**src/rtl/psum_deskew_collector.sv**
```systemverilog
// Collects the skewed partial-sum stream from the bottom PE row, realigns the
// columns into one vector per result and buffers aligned vectors in a small FIFO.
module psum_deskew_collector #(
    parameter int data_width         = 22,
    parameter int w_tile_column_size = 11,
    parameter int fifo_depth         = 4
) (
    input  logic                                          clk,
    input  logic                                          rst,
    input  logic                                          in_valid,
    input  logic [2*data_width*w_tile_column_size-1:0]    in_sum,
    output logic                                          stall_req,
    output logic                                          out_valid,
    input  logic                                          out_ready,
    output logic [2*data_width*w_tile_column_size-1:0]    out_data,
    output logic                                          overflow
);

    localparam int COLS  = w_tile_column_size;
    localparam int PW    = 2 * data_width;
    localparam int VW    = PW * COLS;
    localparam int DLY   = COLS - 1;
    localparam int PTR_W = $clog2(fifo_depth);
    localparam int CNT_W = $clog2(fifo_depth + 1);
    localparam int IFL_W = $clog2(COLS);

    logic [DLY-1:0]   r_vld;
    logic [IFL_W-1:0] r_inflight;
    logic [IFL_W-1:0] w_inflight_nxt;
    logic [CNT_W-1:0] r_count;
    logic [CNT_W-1:0] w_count_nxt;
    logic [PTR_W-1:0] r_wr_ptr;
    logic [PTR_W-1:0] r_rd_ptr;
    logic [VW-1:0]    r_mem [fifo_depth];
    logic             r_overflow;
    logic [VW-1:0]    w_aligned;
    logic             w_push_req;
    logic             w_full;
    logic             w_pop;
    logic             w_push_acc;
    logic             w_drop;
    logic [31:0]      w_occupancy;

    function automatic logic [PTR_W-1:0] ptr_inc(input logic [PTR_W-1:0] p);
        if (p == PTR_W'(fifo_depth - 1)) begin
            return {PTR_W{1'b0}};
        end else begin
            return p + PTR_W'(1);
        end
    endfunction

    // Column c waits COLS-1-c cycles so every column lands on the same edge.
    for (genvar c = 0; c < DLY; c++) begin : g_col
        localparam int D = DLY - c;
        logic [PW-1:0] r_chain [D];

        // Per-column delay chain.
        always_ff @(posedge clk) begin
            if (rst) begin
                for (int k = 0; k < D; k++) begin
                    r_chain[k] <= {PW{1'b0}};
                end
            end else begin
                r_chain[0] <= in_sum[c*PW +: PW];
                for (int k = 1; k < D; k++) begin
                    r_chain[k] <= r_chain[k-1];
                end
            end
        end

        assign w_aligned[c*PW +: PW] = r_chain[D-1];
    end
    assign w_aligned[DLY*PW +: PW] = in_sum[DLY*PW +: PW];

    assign w_push_req  = r_vld[DLY-1];
    assign out_valid   = (r_count != {CNT_W{1'b0}});
    assign out_data    = r_mem[r_rd_ptr];
    assign overflow    = r_overflow;
    assign w_occupancy = 32'(r_count) + 32'(r_inflight);
    assign stall_req   = (w_occupancy >= 32'(fifo_depth));

    // Push/pop arbitration; a full FIFO still takes a push when it pops the same edge.
    always_comb begin
        w_full     = (r_count == CNT_W'(fifo_depth));
        w_pop      = out_valid & out_ready;
        w_push_acc = w_push_req & (~w_full | w_pop);
        w_drop     = w_push_req & w_full & ~w_pop;
    end

    // Next occupancy of FIFO and of the deskew pipeline.
    always_comb begin
        w_count_nxt    = r_count;
        w_inflight_nxt = r_inflight;
        case ({w_push_acc, w_pop})
            2'b10:   w_count_nxt = r_count + CNT_W'(1);
            2'b01:   w_count_nxt = r_count - CNT_W'(1);
            default: w_count_nxt = r_count;
        endcase
        case ({in_valid, w_push_req})
            2'b10:   w_inflight_nxt = r_inflight + IFL_W'(1);
            2'b01:   w_inflight_nxt = r_inflight - IFL_W'(1);
            default: w_inflight_nxt = r_inflight;
        endcase
    end

    // Valid shift register tracking vectors inside the deskew pipeline.
    always_ff @(posedge clk) begin
        if (rst) begin
            r_vld <= {DLY{1'b0}};
        end else begin
            r_vld[0] <= in_valid;
            for (int k = 1; k < DLY; k++) begin
                r_vld[k] <= r_vld[k-1];
            end
        end
    end

    // Counters, pointers and sticky overflow.
    always_ff @(posedge clk) begin
        if (rst) begin
            r_count    <= {CNT_W{1'b0}};
            r_inflight <= {IFL_W{1'b0}};
            r_wr_ptr   <= {PTR_W{1'b0}};
            r_rd_ptr   <= {PTR_W{1'b0}};
            r_overflow <= 1'b0;
        end else begin
            r_count    <= w_count_nxt;
            r_inflight <= w_inflight_nxt;
            if (w_push_acc) begin
                r_wr_ptr <= ptr_inc(r_wr_ptr);
            end
            if (w_pop) begin
                r_rd_ptr <= ptr_inc(r_rd_ptr);
            end
            if (w_drop) begin
                r_overflow <= 1'b1;
            end
        end
    end

    // Aligned-vector storage.
    always_ff @(posedge clk) begin
        if (rst) begin
            for (int i = 0; i < fifo_depth; i++) begin
                r_mem[i] <= {VW{1'b0}};
            end
        end else if (w_push_acc) begin
            r_mem[r_wr_ptr] <= w_aligned;
        end
    end

endmodule
```
**config.mk**
```make
export PLATFORM = asap7
export DESIGN_NAME = psum_deskew_collector
export DESIGN_NICKNAME = d
export VERILOG_FILES = /design/src/rtl/psum_deskew_collector.sv
export SDC_FILE = /design/constraint.sdc
export NUM_CORES = 2
export LEC_CHECK = 0
export BUFFER_PORTS_ARGS = -buffer_cell BUFx2_ASAP7_75t_R
export CORE_ASPECT_RATIO = 1.75
export CORE_MARGIN = 1
export CORE_UTILIZATION = 45
export CORNER = WC
export CTS_BUF_LIST = BUFx8_ASAP7_75t_R
export CTS_CLUSTER_SIZE = 8
export DETAILED_ROUTE_END_ITERATION = 7
export GPL_ROUTABILITY_DRIVEN = 1
export GPL_TIMING_DRIVEN = 0
export SLEW_MARGIN = 25
export SYNTH_ARGS = -nofsm -noshare
export SYNTH_HDL_FRONTEND = slang
export SYNTH_MEMORY_MAX_BITS = 65536
export SYNTH_SLANG_ARGS = --single-unit
```
**constraint.sdc**
```tcl
# times in ps, capacitances in fF
create_clock -name clk -period 790 [get_ports clk]
set_clock_uncertainty 15 [all_clocks]
set_input_delay 197.5 -clock clk [delete_from_list [all_inputs] [get_ports clk]]
set_output_delay 197.5 -clock clk [all_outputs]
set_load 0.5 [all_outputs]
```
# ---- After elaboration in Yosys (flattened, before gate mapping)
# Memories as Yosys holds them, arrays and structs flattened. A register that Yosys moved wholly into a read port is not among the register bits.
# Cells that the tools add are included.
dict set report word_totals {
  mem_count 11
  register_bits 22
  mem_bits_rw 4356
  elab_cells 169
  out_inout_bits 487
}
dict set report classes {
  n_addsub 7
  magnitude_cmp 1
  eq_ne 7
  muxes 71
  n_bitwise 61
  n_reduce_logical 5
}
# memory depth word_bits rd rd_clocked_by_memory_dff write_ports line
set mem_list {}
lappend mem_list {r_mem 4 484 1 1 4 34} ;# logic [VW-1:0] r_mem [fifo_depth];
lappend mem_list {{g_col[0].r_chain} 10 44 10 0 10 55} ;# logic [PW-1:0] r_chain [D];
lappend mem_list {{g_col[1].r_chain} 9 44 9 0 9 55}
lappend mem_list {{g_col[2].r_chain} 8 44 8 0 8 55}
lappend mem_list {{g_col[3].r_chain} 7 44 7 0 7 55}
lappend mem_list {{g_col[4].r_chain} 6 44 6 0 6 55}
lappend mem_list {{5 more memories} -- -- -- -- -- --}
# op count
set op_table {}
lappend op_table {{44-bit two-way mux} 55}
lappend op_table {{484-bit two-way mux} 1}
lappend op_table {{484-bit OR reduction} 1}
lappend op_table {{1-bit OR} 55}
lappend op_table {{44-bit OR reduction} 1}
lappend op_table {{2-bit two-way mux} 5}
lappend op_table {{2-bit equality test (second input constant)} 4}
lappend op_table {{1-bit two-way mux} 8}
lappend op_table {{4-bit one-hot mux with 2 select lines} 1}
lappend op_table {{3-bit one-hot mux with 2 select lines} 1}
lappend op_table {{3-bit by 4-bit adder with 5-bit output} 1}
lappend op_table {{5-bit by 3-bit >= comparator with 1-bit output (second input constant)} 1}
lappend op_table {{2-bit by 1-bit adder with 2-bit output (second input constant)} 2}
lappend op_table {{4-bit by 1-bit adder with 4-bit output (second input constant)} 1}
lappend op_table {{1-bit bitwise AND} 4}
lappend op_table {{2-bit by 1-bit equality test with 1-bit output (second input constant)} 2}
lappend op_table {{2-bit nonzero test} 2}
lappend op_table {{4-bit by 1-bit subtractor with 4-bit output (second input constant)} 1}
lappend op_table {{3-bit by 1-bit adder with 3-bit output (second input constant)} 1}
lappend op_table {{3-bit equality test (second input constant)} 1}
lappend op_table {{3-bit nonzero test} 1}
lappend op_table {{3-bit by 1-bit subtractor with 3-bit output (second input constant)} 1}
lappend op_table {{1-bit NOT} 2}

# ---- Depth between registers and ports, before layout
dict set report logic_depth {
  word_depth 9
  depth_mapped 10
  mapped_depth_nobuf 6
}

# ---- Worst setup path after synthesis
# No wires, ideal clock.
dict set report synth_path {
  kind {input-to-reg}
  startpoint {input port rst}
  endpoint {memory r_mem[0][423] in the netlist's numbering}
  slack_ps 211.8
  arrival_ps 535.7
  required_time_ps 747.4
  path_buffers 5
  cell_stages 9
  path_cell_list {BUFx2 INVx2 AND3x1 BUFx2 BUFx2 BUFx2 AO21x1 OA211x2 BUFx2}
}
# element line
set synth_lines {}
lappend synth_lines {{start: declaration} 9} ;# input logic rst,
lappend synth_lines {{end: declaration} 34}

==> key figures <==
Clock tree
  • Worst-Skew Late Latency: 227 ps
  • H-tree depth: 6
  • Max clock buf depth: 5
  • Clock slew at reported path FFs: 20 ps
  • Num CTS Buffers: 650
  • CTS root buf: BUFx8
  • CTS tree: built
  • Clock net sink count: 4380

Logic synthesis
  • Yosys top cell by area: DFFHQNx1
  • Gate Count Post-Synth: 17800
  • Fraction of the yosys area taken by sequential cells: 52.8%
  • Top cell type's share of synthesized area: 52.8%
  • Primary FF master, synth: DFFHQNx1
  • Synth unique cells: 32
  • Netlist Area Pre-Place: 2420 um^2
  • Fraction of registers with async set/reset: 0%
  • Top cells by area, synth: DFFHQNx1, OA211x2, BUFx2
  • Synthesized area per cell: 0.136 um^2
  • Synth Warn #: 4
  • Synth Register Bits: 4380
  • Synthesized Nets: 18300

Pwr
  • Max VDD drop: 1.48 mV
  • Leakage: 39.0 uW
  • PD cells: 3540 nW/um^2

Run
  • Max_cap viols: 0

Global routing
  • Number of global-route vias before repair: 141000
  • Total Routing Usage GR: 13.0%
  • First-pass GRT wire length: 88400 um
  • Maximum number of pins on one net before global-route repair: 16
  • Grt ovf: 0

STA
  • Final Slew Violations: 0
  • Worst-Margin Slew: 221 ps
  • Max Fclk: 1.14 GHz
  • Tcrit/Tclk final: 111%
  • Fin. Hold Viols: 0
  • Smallest hold slack: 41.5 ps
  • Relative slew slack: 31.1%
  • Final Critical Period: 878 ps
  • Final setup violation count: 484
  • RSZ-0062 raised after global routing: yes
  • Setup ws final: -88.1 ps

Finish
  • Reg area: 1280 um^2
  • Multi-input gate area: 845 um^2
  • # nets final: 21000
  • Antenna Cells: 0
  • Area Growth Syn to Fin: 12.8%
  • Share of cells above drive strength 1: 42.4%
  • Final Util: 51.0%
  • Layout fillers: 27300

Worst setup path
  • Reg-to-reg critical path endpoint: r_mem[0][70]
  • FF-to-FF setup slack: 127 ps
  • Reg2reg start: r_count[2]
  • Setup CP Type: reg2out
  • R2R depth: 8
  • Startpoint Class: register
  • Data required, critical path: 578 ps
  • Crit-path slowest cell: DFFHQNx1
  • Critical path capture point type: output port
  • Critical path arrival: 666 ps
  • Critical path, cell by cell: BUFx10 -> BUFx12f -> BUFx12f -> BUFx3 -> NOR2x1 -> AO21x1 -> AO21x1 -> BUFx2
  • Crit-path max FO: 11
  • CP peak stage delay: 79 ps

Routing
  • Total Routed Length: 62800 um
  • Vias per cell: 7.17
  • DRC errors left: 0
  • DRT iter0 DRCs: 3380
  • Antenna Violating Nets Remaining: 0
  • Initial DRT Pass Iterations: 8
  • DRT M2 WL: 22000 um
  • Vias: 155000
  • WL M4: 6660 um
  • Routed len/inst: 2.91 um
  • WL M3: 32200 um

Place
  • Buffers on Ports: 972
  • DP HPWL: 46600 um
  • Placer Congestion: 0.612

Min path
  • Hold Path Depth: 3
  • HP Start: in_sum[258]
  • Hold Path End: g_col[5].r_chain[0][38]
  • Hold Path Class: in2reg

Die
  • Die Span X: 57.4 um
  • Die Y: 98.9 um
  • Core Region: 5350 um^2
  • Initial Utilization: 45.2%
  • Num rows: 358
  • Die area: 5680 um^2
  • Ports: 975

Outcome
  • Status: finished, violations left
  • Failing checks: negative setup slack
layout make-up:
| cell class | instances | share of cell area [%] |
|---|---|---|
| Inverter | 1422 | 2.29 |
| Multi-Input combinational cell | 8832 | 31.0 |
| Buffer | 3150 | 8.85 |
| Tap cell | 1076 | 1.15 |
| Timing Repair Buffer | 2051 | 5.55 |
| Sequential cell | 4380 | 46.8 |
| Clock buffer | 668 | 4.29 |
| Clock inverter | 16 | 0.0454 |
kinds of logic after synthesis:
family	synth area share (%)
compound gates	17.1
xor+xnor	0.0465
fa+ha+maj	0.0139
buf+inv	12.2
flops	52.8
simple gates	17.9
registers in the layout, indices dropped and copies added, names as in the netlist, named ones only:
signal / cells
overflow: 1
r_count: 3
g_col.r_chain: 2420
r_rd_ptr: 2
r_inflight: 4
r_mem: 1936
r_vld: 10
r_wr_ptr: 2
stage by stage:
stage	setup WS (ps)	TNS (ps)	total power, uW	area, um^2	cells
after floorplan	212	0	5650	2420	17800
after global routing	-128	-54273	9890	2730	21600
after global placement	-160	-85613	5760	2520	19800
after CTS	-127	-54746	9700	2720	21600
final	-88.1	-33203	9640	2730	21600
after detailed placement	-108	-70477	5760	2520	19800
Yosys cell counts (3+ instances only):
cell / instances
BUFx2: 3022
AO21x1: 1456
INVx1: 1421
BUFx6f: 13
DFFHQNx1: 4380
XNOR2x2: 5
OAI21x1: 91
OR3x1: 92
AND2x2: 447
NAND2x1: 1896
OA21x2: 5
BUFx3: 113
AND3x1: 8
AND4x1: 3
NOR2x1: 2475
OA211x2: 2335
OR2x2: 3
layer usage:
layer | GRT usage [%] | up-vias | share of wire [%]
M7 | 0 | - | 0.013
M3 | 28.5 | 7829 | 51
M5 | 2.95 | 18 | 3.0
M1 | - | 60600 | -
M2 | 26.9 | 84900 | 35
M4 | 4.62 | 1456 | 11
M6 | 0 | 4 | 0.033
worst max-delay path: cells and delay by family (launching register included):
| kind | cells | cell delay, ps |
|---|---|---|
| AOI/OAI and AO/OA | 2 | 88 |
| buffers and inverters | 5 | 227 |
| DFF | 1 | 79 |
| and+or+nand+nor | 1 | 25 |
layout by cell type, fill, tap and decap left out, types with 3 or more instances in the layout:
| cell type | instances |
|---|---|
| BUFx12f | 21 |
| INVx4 | 6 |
| BUFx2 | 4863 |
| NAND2x1 | 1896 |
| OR3x1 | 92 |
| AO21x1 | 1444 |
| OA21x2 | 5 |
| BUFx10 | 4 |
| XNOR2x2 | 5 |
| NOR2x1 | 2474 |
| AO21x2 | 12 |
| AND4x1 | 3 |
| BUFx8 | 668 |
| OR2x2 | 3 |
| BUFx6f | 60 |
| INVx3 | 7 |
| AND2x2 | 447 |
| BUFx3 | 222 |
| OAI21x1 | 91 |
| BUFx4f | 28 |
| OA211x2 | 2335 |
| AND3x1 | 8 |
| INVx1 | 1422 |
| DFFHQNx1 | 4380 |
worst max-delay path by stage:
stage                                          to      from  depth (start not counted)
final                                out_data[62]  register                          8
after global routing                out_data[194]  register                          8
after CTS                           out_data[182]  register                          8
after detailed placement            r_mem[0][107]       rst                          9
after global placement    g_col[4].r_chain[0][42]       rst                          7
after floorplan                     r_mem[0][423]       rst                          9
timing repair:
action,CTS,global route
setup buffers,0,4
gates resized for setup,300,98
gates cloned,5,0
hold buffers,1060,0
endpoints found under the hold margin,545,0
endpoints found under the setup margin,484,484
report_power, final:
group | internal (uW) | total, uW | switching, uW
clock | 2240 | 3970 | 1730
sequential | 5250 | 5300 | 33.1
combinational | 150 | 378 | 202
No activity file was read; power rests on OpenSTA's default activity.
